$ cat config.mk
export PLATFORM = asap7
export DESIGN_NAME = trig_capture
export DESIGN_NICKNAME = d
export VERILOG_FILES = /design/src/rtl/trig_capture_pkg.sv /design/src/rtl/cap_addr_cnt.sv /design/src/rtl/trig_capture.sv
export SDC_FILE = /design/constraint.sdc
export NUM_CORES = 1
export LEC_CHECK = 0
export ABC_AREA = 0
export BUFFER_PORTS_ARGS = -buffer_cell BUFx2_ASAP7_75t_R
export CAP_MARGIN = 5
export CORE_MARGIN = 1.2
export CORE_UTILIZATION = 30
export CORNER = WC
export CTS_CLUSTER_SIZE = 8
export DETAILED_ROUTE_END_ITERATION = 8
export HOLD_SLACK_MARGIN = 12.0
export PLACE_DENSITY = 0.6
export SKIP_CTS_REPAIR_TIMING = 1
export SYNTH_ARGS = -nofsm -noshare
export SYNTH_HDL_FRONTEND = slang
export SYNTH_SLANG_ARGS = --single-unit
$ cat constraint.sdc
# times in ps, capacitances in fF
create_clock -name clk -period 600 [get_ports clk]
set_clock_uncertainty 15 [all_clocks]
set_input_delay 60 -clock clk [delete_from_list [all_inputs] [get_ports clk]]
set_output_delay 60 -clock clk [all_outputs]
set_load 2 [all_outputs]
$ cat src/rtl/trig_capture_pkg.sv
// Shared types for the trigger capture controller.
// State encoding and trigger-enable bit positions.
package trig_capture_pkg;

  typedef enum logic [1:0] {
    IDLE = 2'd0,
    PRE  = 2'd1,
    POST = 2'd2,
    DONE = 2'd3
  } cap_state_t;

  localparam int TRIG_SPI  = 0;
  localparam int TRIG_UART = 1;

endpackage

$ cat src/rtl/cap_addr_cnt.sv
// Wrapping sample RAM write address plus a saturating
// pre-trigger fill counter that flags when the window is full.
module cap_addr_cnt #(
  parameter int ADDR_W = 9
) (
  input  logic              clk,
  input  logic              rst_n,
  input  logic              clr,
  input  logic              wr,
  input  logic              fill_en,
  input  logic [ADDR_W:0]   limit,
  output logic [ADDR_W-1:0] waddr,
  output logic              full
);

  localparam logic [ADDR_W-1:0] A_ONE = 1;
  localparam logic [ADDR_W:0]   C_ONE = 1;

  logic [ADDR_W:0] fill;
  logic [ADDR_W:0] fill_nxt;

  assign fill_nxt = fill + C_ONE;

  always_ff @(posedge clk or negedge rst_n) begin
    if (!rst_n) begin
      waddr <= '0;
      fill  <= '0;
      full  <= 1'b0;
    end else if (clr) begin
      waddr <= '0;
      fill  <= '0;
      full  <= 1'b0;
    end else if (wr) begin
      waddr <= waddr + A_ONE;
      // fill stops counting once it reaches the limit
      if (fill_en && !full) begin
        fill <= fill_nxt;
        full <= (fill_nxt == limit);
      end
    end
  end

endmodule

$ cat src/rtl/trig_capture.sv
// Capture controller: qualifies protocol triggers, drives the
// circular sample RAM write side and counts post-trigger samples.
module trig_capture
  import trig_capture_pkg::*;
#(
  parameter int ADDR_W = 9
) (
  input  logic              clk,
  input  logic              rst_n,
  input  logic              run,
  input  logic              clr_done,
  input  logic              smpl_en,
  input  logic              SPItrig,
  input  logic              UARTtrig,
  input  logic              trig_force,
  input  logic [1:0]        trig_en,
  input  logic [ADDR_W-1:0] trig_pos,
  output logic              we,
  output logic [ADDR_W-1:0] waddr,
  output logic [ADDR_W-1:0] trig_addr,
  output logic              armed,
  output logic              triggered,
  output logic              capt_done
);

  localparam logic [ADDR_W:0] DEPTH_V = {1'b1, {ADDR_W{1'b0}}};
  localparam logic [ADDR_W:0] C_ONE   = 1;

  cap_state_t      state;
  logic            trig_raw;
  logic            trig_q;
  logic            start;
  logic            capturing;
  logic            accept;
  logic [ADDR_W:0] limit;
  logic [ADDR_W:0] post_cnt;
  logic [ADDR_W:0] post_nxt;
  logic [ADDR_W:0] pos_ext;

  assign trig_raw = (trig_en[TRIG_SPI] & SPItrig)
                  | (trig_en[TRIG_UART] & UARTtrig)
                  | trig_force;

  assign pos_ext   = {1'b0, trig_pos};
  assign limit     = DEPTH_V - pos_ext;
  assign post_nxt  = post_cnt + C_ONE;
  assign capturing = (state == PRE) || (state == POST);
  assign we        = capturing & smpl_en;
  assign start     = run && ((state == IDLE) || (state == DONE));
  assign accept    = (state == PRE) && armed && trig_q;
  assign capt_done = (state == DONE);

  cap_addr_cnt #(
    .ADDR_W (ADDR_W)
  ) u_addr (
    .clk     (clk),
    .rst_n   (rst_n),
    .clr     (start),
    .wr      (we),
    .fill_en (state == PRE),
    .limit   (limit),
    .waddr   (waddr),
    .full    (armed)
  );

  always_ff @(posedge clk or negedge rst_n) begin
    if (!rst_n) begin
      trig_q <= 1'b0;
    end else begin
      trig_q <= trig_raw;
    end
  end

  always_ff @(posedge clk or negedge rst_n) begin
    if (!rst_n) begin
      state     <= IDLE;
      trig_addr <= '0;
      triggered <= 1'b0;
      post_cnt  <= '0;
    end else if (start) begin
      state     <= PRE;
      triggered <= 1'b0;
      post_cnt  <= '0;
    end else begin
      unique case (state)
        PRE: begin
          if (accept) begin
            trig_addr <= waddr;
            triggered <= 1'b1;
            state     <= (trig_pos == '0) ? DONE : POST;
          end
        end
        POST: begin
          if (we) begin
            post_cnt <= post_nxt;
            if (post_nxt == pos_ext) begin
              state <= DONE;
            end
          end
        end
        DONE: begin
          if (clr_done) begin
            state <= IDLE;
          end
        end
        default: begin
          state <= state;
        end
      endcase
    end
  end

endmodule

==> results.toml, run 1 <==
[outcome]
status = "finished clean"

[placed_design]
gp_congestion = 0.5289
placed_area_um2 = 48.32
placedCellCount = 460
dp_hpwl_um = 606.9
port_buffers = 40

[clock_tree]
cts_buffers = 5
h-tree-depth = 2
clkLatencyLatePin_ps = 83
clockBufferDepth = 2
clock_sinks = 43
cts_tree = "done"
cts-root-buf = "BUFx4"
clk_pin_slew_ps = 39

[timing]
finalSetupViolCount = 0
max_slew_margin_pct = 29.43
setup_tns_ps = 0
rsz0062_at_grt = "false"
slew_violations = 0
tightestPinTransition_ps = 225.8
post-route-period-util_pct = 86.16
fin_crit_ps = 517.0
max_freq_mhz = 1934
hold_violations = 0

[worst_setup_path]
crit_chain = "OR5x1 -> OR4x1 -> OR2x2 -> XNOR2x1 -> OR3x1 -> OAI22x1"
max_stage_delay_ps = 131
required_ps = 641
cp-start-kind = "register"
arrival_ps = 558
worst-setup-path-type = "register to register"
reg2reg_slack_ps = 83
cp_max_fo = 6
slowest_stage = "DFFASRHQNx1"
critPathCaptureType = "register"

[layout]
drive_gt1_share_pct = 35.49
n_antenna_cell = 0
syn2layout_area_growth_pct = 17.09
final_nets = 404
stdcell_count = 472
design_area_um2 = 49.34
ff_latch_area_um2 = 16.30
fill_cells = 678
final_util_pct = 36.10
multiInputGateArea_um2 = 22.64

[synthesis]
synth-seq-area-share_pct = 38.69
synth_area_leader_cell = "DFFASRHQNx1"
netlist_top_cells_area = "DFFASRHQNx1 (39%), XNOR2x2 (9.5%), OA21x2 (5.1%)"
synth_area_um2 = 42.14
async_flop_share_pct = 100.0
synth.top_cells.by_count = "DFFASRHQNx1 (43), INVx1 (34), XNOR2x2 (25), NAND2x1 (24)"
netlist-cell-type-count = 33
synthFlopType = "DFFASRHQNx1"
ys_warn_count = 1
synth_top_area_share_pct = 38.69
syn_inst = 301
syn_avg_cell_area_um2 = 0.1400
synth-seq-cells = 43
synth_most_common_cell = "DFFASRHQNx1"

[detailed_routing]
ant_nets = 0
wl_per_cell_um = 1.653
route.detailed.drc = 0
vias = 2896
first_pass_iters = 2
wl_um = 780
dr.first_iter.drc_count = 70
vias_per_cell = 6.136

[power_and_ir_drop]
p_switching_uw = 103.7
p_clk_share_pct = 13.4
powerDensity_nw_per_um2 = 5496
ir_drop_uv = 1291
swShare_pct = 38.25
seq_power_share_pct = 37.6
power_leakage_uw = 0.4889
p_int_uw = 167.0
p_comb_share_pct = 48.9

[floorplan]
coreArea_um2 = 136.7
die_w_um = 14.25
fp-row-count = 43
die_h_um = 14.25
initial_core_util_pct = 30.83
ios = 41
die_area_um2 = 203.1

[global_routing]
grt_pass1_wl_mm = 1.304
grt.total_usage_pct = 4.795
grt_overflow = 0
grt_max_degree = 33
first_global_vias = 2677

[job]
max_cap_violations = 0

[worst_hold_path]
hold_class = "input pin to async pin"
cells in the final DEF (no fill, tap or decap), drive strengths merged, types with 2 or more instances in the layout:
cell	count
XOR2	10
AND2	8
OR2	8
AO32	2
TIEHI	43
AND4	5
OA21	21
INV	36
BUF	58
DFFASRHQN	43
OR5	4
OAI21	16
OR4	9
XNOR2	29
AO21	15
OA211	2
NOR2	10
NAND2	24
OR3	21
AND3	15
through the flow:
stage	hold slack [ps]	setup slack (ps)	total power, uW
5_1_grt	13.38	71.70	284.0
3_3_place_gp	83.34	90.35	234.8
4_1_cts	-10.12	83.29	272.8
6_report	15.87	83.01	271.2
3_5_place_dp	84.56	83.98	236.5
2_1_floorplan	16.75	85.65	215.1
critical path: cells and delay by family (launching register included):
kind             cells  cell delay, ps
AND/OR/NAND/NOR      4             289
XOR/XNOR             1              32
flip-flops           1             131
AO/OA/AOI/OAI        1              22
registers in the layout, indices dropped and copies added, names as in the netlist:
signal	cells
post_cnt	10
trig_q	1
u_addr.full	1
u_addr.waddr	9
triggered	1
u_addr.fill	10
state	2
trig_addr	9
power groups by stage:
stage	Sequential (uW)	Combinational [uW]	Clock, uW
after floorplan	96.8	118	0
after detailed placement	104	133	0
after global placement	103	131	0
after CTS	102	133	37.3
after global routing	104	140	39.8
final	102	133	36.4
layer usage:
layer	wire length (um)	vias up	track usage [%]
M6	0	0	0
M7	0	-	0
M1	-	1119	-
M2	349	1647	11.85
M4	47	14	1.561
M3	368	116	8.987
M5	14	0	0.9734
worst paths after layout:
check                               startpoint      endpoint  cells after the start
max in group asynchronous                rst_n   post_cnt[5]                      3
worst min-delay path                     rst_n  trig_addr[8]                      2
worst max register to register  u_addr.fill[1]   u_addr.full                      6
worst max-delay path            u_addr.fill[1]   u_addr.full                      6
worst min register to register     u_addr.full   u_addr.full                      1
min in group clk                    trig_en[0]        trig_q                      3
cell type report:
| type | count | share of cell area, % |
|---|---|---|
| repair buffers | 52 | 7.683 |
| tie cells | 43 | 3.812 |
| clock inverters | 2 | 0.2955 |
| inverters | 34 | 3.014 |
| well taps | 86 | 5.083 |
| flip-flops and latches | 43 | 33.04 |
| clock buffers | 6 | 1.182 |
| multi-input cells | 206 | 45.89 |
kinds of logic after synthesis:
group           after synthesis  share of synthesized area, %
buf+inv                      51                         7.474
other cells                   1                        0.1038
flops                        43                         38.69
simple gates                106                         23.32
compound gates               61                         15.43
xor+xnor                     39                         14.98
No activity file was read; power rests on OpenSTA's default activity.
==> inputs of run 2 (changes only) <==
--- a/config.mk
+++ b/config.mk
@@ -5,16 +5,18 @@
 export SDC_FILE = /design/constraint.sdc
 export NUM_CORES = 1
 export LEC_CHECK = 0
-export ABC_AREA = 0
+export ABC_AREA = 1
 export BUFFER_PORTS_ARGS = -buffer_cell BUFx2_ASAP7_75t_R
 export CAP_MARGIN = 5
+export CELL_PAD_IN_SITES_DETAIL_PLACEMENT = 2
+export CELL_PAD_IN_SITES_GLOBAL_PLACEMENT = 2
 export CORE_MARGIN = 1.2
 export CORE_UTILIZATION = 30
 export CORNER = WC
 export CTS_CLUSTER_SIZE = 8
 export DETAILED_ROUTE_END_ITERATION = 8
 export HOLD_SLACK_MARGIN = 12.0
-export PLACE_DENSITY = 0.6
+export PLACE_DENSITY = 0.77
 export SKIP_CTS_REPAIR_TIMING = 1
 export SYNTH_ARGS = -nofsm -noshare
 export SYNTH_HDL_FRONTEND = slang
==> run 2 against run 1 <==
Design area grew 6.4%. Setup slack worse by 3.7 ps. Clock-buffer cell count unchanged. Synthesized cell count grew 10%. Sequential share of layout area is 2.0 points lower. Combinational power is 31% lower. Non-clock buffer count is the same.
==> results.toml, run 2 <==
[outcome]
status = "finished clean"

[floorplan]
initial_core_util_pct = 30.95
fp-row-count = 44
die_area_um2 = 213.2
coreArea_um2 = 144.3
die_w_um = 14.60
die_h_um = 14.60
ios = 41

[clock_tree]
cts_buffers = 5
clkLatencyLatePin_ps = 86
cts_tree = "done"
clockBufferDepth = 2
clk_pin_slew_ps = 41
h-tree-depth = 2
clock_sinks = 43
cts-root-buf = "BUFx4"

[worst_setup_path]
path_delay_family = "simple AND/OR/NAND/NOR gates"
worst-setup-path-type = "register to register"
cp-start-kind = "register"
path_buf_inv = 1
slowest_stage = "DFFASRHQNx1"
required_ps = 644
cp.depth = 10
max_stage_delay_ps = 149
crit_chain = "NOR2x2 -> NAND2x2 -> XOR2x1 -> XOR2x1 -> INVx1 -> NAND2x1 -> NOR3x1 -> AOI21x1 -> OAI21x1 -> OAI21x1"
reg2regPathDepth = 10
cp_max_fo = 6
critPathCaptureType = "register"
arrival_ps = 564

[timing]
hold_violations = 0
rsz0062_at_grt = "false"
fin_crit_ps = 520.7
max_slew_margin_pct = 36.01
max_freq_mhz = 1921
slew_violations = 0
setup_tns_ps = 0
tightestPinTransition_ps = 204.8
finalSetupViolCount = 0
post-route-period-util_pct = 86.78

[detailed_routing]
ant_nets = 0
vias_per_cell = 5.862
first_pass_iters = 4
vias = 2978
wl_m4_um = 48
wl_m2_um = 409
wl_per_cell_um = 1.825
dr.first_iter.drc_count = 49
routed-wl-m3_um = 442
wl_um = 927
route.detailed.drc = 0

[power_and_ir_drop]
p_switching_uw = 92.36
powerDensity_nw_per_um2 = 3799
ir_drop_uv = 930.2
seq_power_share_pct = 32.3
power_leakage_uw = 0.5193
p_total_uw = 199.3
p_comb_share_pct = 46.2
swShare_pct = 46.33
p_clk_share_pct = 21.5
p_int_uw = 106.5

[synthesis]
ys_warn_count = 1
synth_top_area_share_pct = 36.49
synth_area_leader_cell = "DFFASRHQNx1"
synth_area_um2 = 44.67
synth-seq-area-share_pct = 36.49
synthFlopType = "DFFASRHQNx1"
synth_most_common_cell = "INVx1"
synth-seq-cells = 43
syn_inst = 332
syn_avg_cell_area_um2 = 0.1346
netlist_top_cells_area = "DFFASRHQNx1 (36%), XOR2x2 (7.2%), NAND2x1 (6.5%)"
synth.top_cells.by_count = "INVx1 (62), DFFASRHQNx1 (43), NAND2x1 (33), NOR2x1 (33), XOR2x2 (20)"
netlist-cell-type-count = 35
async_flop_share_pct = 100.0

[global_routing]
grt_max_degree = 28
grt.total_usage_pct = 5.454
grt_overflow = 0
first_global_vias = 3018
grt_pass1_wl_mm = 1.479

[placed_design]
dp_hpwl_um = 748.5
placed_area_um2 = 50.93
port_buffers = 40
gp_congestion = 0.5389

[layout]
drive_gt1_share_pct = 28.10
final_nets = 438
final_common_cell = "INVx1"
design_area_um2 = 52.47
layout_common_cells = "INVx1 (62), BUFx2 (52), DFFASRHQNx1 (43), TIEHIx1 (43)"
syn2layout_area_growth_pct = 17.46
final_util_pct = 36.35
n_antenna_cell = 0
reg_top3 = "post_cnt: 10 flops, u_addr.fill: 10 flops"

[job]
max_cap_violations = 0

[worst_hold_path]
hold_class = "input pin to async pin"
-- run 2: cell count changes after synthesis, sizes merged, moves of 6 or more --
cell   before  now
AOI21       1    7
INV        34   66
NAND2      24   38
NAND3       0    6
NOR2       10   39
OA21       21    3
OR2         8    0
OR3        21    2
OR4         9    1
XNOR2      29    7
XOR2       10   26
-- run 2: through the flow --
step                setup WS [ps]  std cells  hold WS [ps]
floorplan                   132.7        374         16.75
global placement            89.78        491         68.60
detailed placement          82.81        491         72.95
CTS                         77.07        499        -15.30
global route                58.22        508         11.84
finish                      79.35        508         9.139
-- run 2: worst paths after layout --
check                                 start      endpoint  slack, ps
worst max register to register  post_cnt[1]      state[1]         79
worst min-delay path                  rst_n  trig_addr[3]          9
min in group clk                        run      state[0]         18
worst min register to register  post_cnt[8]   post_cnt[8]         71
max in group asynchronous             rst_n   post_cnt[4]        408
worst max-delay path            post_cnt[1]      state[1]         79
-- run 2: cells by family after synthesis --
group | synth area share [%]
buf+inv | 9.497
xor+xnor | 12.04
compound gates | 15.60
other cells | 0.09791
flops | 36.49
simple gates | 26.27
-- run 2: cell type report --
type,count,area (um^2)
tap,88,2.566
tie,43,1.881
clock buffer,6,0.7144
fill,856,91.87
timing repair buffer,52,3.791
sequential,43,16.30
clock inverter,2,0.1750
inverter,66,2.960
multi-input combinational,208,24.09
-- run 2: metal layers --
metal  track usage (%)  part of all wire, %
M2               12.52                   44
M3               10.78                   48
M4               1.695                  5.2
M5               1.496                  2.8
M6                   0                    0
M7                   0                    0
-- run 2: worst reg2reg max path, stage by stage (launching register included) --
cell	delay, ps
DFFASRHQNx1	149
NOR2x2	56
NAND2x2	48
XOR2x1	50
XOR2x1	47
INVx1	21
NAND2x1	24
NOR3x1	26
AOI21x1	23
OAI21x1	20
OAI21x1	15
-- run 2: power groups by stage --
stage                     sequential, uW  clock (uW)  combinational [uW]
after floorplan                     61.7           0                83.0
after global placement              65.4           0                90.2
after detailed placement            65.6           0                92.2
after CTS                           64.4        44.2                92.2
after global routing                65.0        46.6                97.9
final                               64.4        42.9                92.0
==> inputs of run 3 (changes only) <==
--- a/config.mk
+++ b/config.mk
@@ -10,13 +10,14 @@
 export CAP_MARGIN = 5
 export CELL_PAD_IN_SITES_DETAIL_PLACEMENT = 2
 export CELL_PAD_IN_SITES_GLOBAL_PLACEMENT = 2
+export CORE_ASPECT_RATIO = 1.5
 export CORE_MARGIN = 1.2
 export CORE_UTILIZATION = 30
 export CORNER = WC
 export CTS_CLUSTER_SIZE = 8
 export DETAILED_ROUTE_END_ITERATION = 8
 export HOLD_SLACK_MARGIN = 12.0
-export PLACE_DENSITY = 0.77
+export PLACE_DENSITY_LB_ADDON = 0.08
 export SKIP_CTS_REPAIR_TIMING = 1
 export SYNTH_ARGS = -nofsm -noshare
 export SYNTH_HDL_FRONTEND = slang
==> run 3 against run 2 <==
Non-clock buffer count down 5. Design area up 0.42%. Flip-flop and latch count unchanged. First-iteration DRC count up 24%. Critical endpoint unchanged. Largest cell class unchanged. Clock power down 0.9%. Utilization up 0.22 points. Combinational power down 1%. Critical path type unchanged. Register-to-register slack worse by 9 ps. Sequential power up 0.8%. Setup slack worse by 9.0 ps. Critical path depth unchanged. Maximum frequency down 1.7%. Highest routed layer unchanged.
==> results.toml, run 3 (synthesis gave the netlist of run 2 again) <==
[outcome]
status = "finished clean"

[power_and_ir_drop]
p_total_uw = 198.0
p_switching_uw = 91.83
powerDensity_nw_per_um2 = 3758
ir_drop_uv = 1252
p_int_uw = 105.7
power_leakage_uw = 0.5145
seq_power_share_pct = 32.8
p_clk_share_pct = 21.4
p_comb_share_pct = 45.8
swShare_pct = 46.37

[clock_tree]
cts_buffers = 5
clkLatencyLatePin_ps = 84
cts-root-buf = "BUFx4"
clock_sinks = 43
h-tree-depth = 2
clockBufferDepth = 2
clk_pin_slew_ps = 41
cts_tree = "done"

[timing]
fin_crit_ps = 529.7
max_freq_mhz = 1888
slew_violations = 0
max_slew_margin_pct = 38.08
hold_violations = 0
setup_tns_ps = 0
post-route-period-util_pct = 88.28
tightestPinTransition_ps = 198.1
rsz0062_at_grt = "false"
finalSetupViolCount = 0
fin_hold_ws_ps = 13.38

[detailed_routing]
wl_per_cell_um = 1.795
ant_nets = 0
dr.first_iter.drc_count = 61
wl_m2_um = 323
first_pass_iters = 3
routed-wl-m3_um = 548
vias = 2889
vias_per_cell = 5.524
wl_m4_um = 36
route.detailed.drc = 0
wl_um = 939

[worst_setup_path]
path_delay_family = "simple AND/OR/NAND/NOR gates"
critPathCaptureType = "register"
required_ps = 641
max_stage_delay_ps = 150
path_buf_inv = 1
cp_max_fo = 6
worst-setup-path-type = "register to register"
crit_chain = "NOR2x2 -> NAND2x2 -> XOR2x1 -> XOR2x1 -> INVx1 -> NAND2x1 -> NOR3x1 -> AOI21x1 -> OAI21x1 -> OAI21x1"
cp-start-kind = "register"
slowest_stage = "DFFASRHQNx1"
cp.depth = 10
reg2regPathDepth = 10
arrival_ps = 570

[layout]
stdcell_count = 523
syn2layout_area_growth_pct = 17.95
layout_common_cells = "INVx1 (62), BUFx2 (47), DFFASRHQNx1 (43), TIEHIx1 (43)"
final_nets = 433
n_antenna_cell = 0
reg_top3 = "post_cnt: 10 flops, u_addr.fill: 10 flops"
drive_gt1_share_pct = 27.23
final_util_pct = 36.57
fill_cells = 870
final_common_cell = "INVx1"

[job]
max_cap_violations = 0

[placed_design]
placedCellCount = 510
port_buffers = 40
dp_hpwl_um = 777.5
gp_congestion = 0.5327

[floorplan]
die_area_um2 = 214.4
coreArea_um2 = 144.1
ios = 41
die_w_um = 12.36
fp-row-count = 54
initial_core_util_pct = 31.01
die_h_um = 17.35

[global_routing]
grt_pass1_wl_mm = 1.520
grt_max_degree = 29
grt.total_usage_pct = 5.589
grt_overflow = 0
first_global_vias = 2982

[worst_hold_path]
hold_class = "input pin to async pin"
run 3: cell types whose count changed in the layout (fill, tap and decap cells not counted), sizes merged:
cell  before  now
BUF       58   53
run 3: final cells by class:
| type | count | area [um^2] | share of cell area, % |
|---|---|---|---|
| multi-input cells | 208 | 24.09 | 45.71 |
| inverters | 66 | 2.960 | 5.617 |
| tie cells | 43 | 1.881 | 3.569 |
| clock inverters | 2 | 0.1750 | 0.3320 |
| clock buffers | 6 | 0.7144 | 1.356 |
| well taps | 108 | 3.149 | 5.977 |
| flip-flops and latches | 43 | 16.30 | 30.94 |
| repair buffers | 47 | 3.426 | 6.502 |
run 3: final timing paths:
| kind | from | endpoint | slack [ps] |
|---|---|---|---|
| worst max-delay path | post_cnt[1] | state[1] | 70 |
| worst min-delay path | rst_n | trig_addr[0] | 13 |
| worst max register to register | post_cnt[1] | state[1] | 70 |
| worst min register to register | post_cnt[8] | post_cnt[8] | 69 |
| max in group asynchronous | rst_n | u_addr.fill[2] | 400 |
| min in group clk | clr_done | state[0] | 15 |
run 3: layer usage:
metal	vias up	global-route usage, %	part of all wire [%]
M5	0	1.585	3.2
M6	0	0	0
M3	69	13.37	58
M4	25	1.256	3.8
M2	1650	10.52	34
M1	1145	-	-
M7	-	0	0
run 3: worst register-to-register path, stage delays in order (launching register included):
cell and delay, ps:
DFFASRHQNx1 150, NOR2x2 58, NAND2x2 50, XOR2x1 50
XOR2x1 47, INVx1 22, NAND2x1 25, NOR3x1 26
AOI21x1 24, OAI21x1 20, OAI21x1 14
run 3: through the flow:
| stage | setup slack (ps) | area [um^2] |
|---|---|---|
| floorplan | 132.7 | 46.51 |
| global placement | 73.01 | 51.44 |
| detailed placement | 66.71 | 51.44 |
| CTS | 65.89 | 52.33 |
| global route | 44.62 | 52.69 |
| finish | 70.35 | 52.69 |
run 3: power by group through the flow:
stage                     logic, uW  clock network (uW)  registers [uW]
after floorplan                83.0                   0            61.7
after global placement         91.2                   0            66.3
after detailed placement       91.6                   0            66.3
after CTS                      91.9                44.1            65.0
after global routing           97.1                46.0            65.7
final                          90.7                42.5            64.9
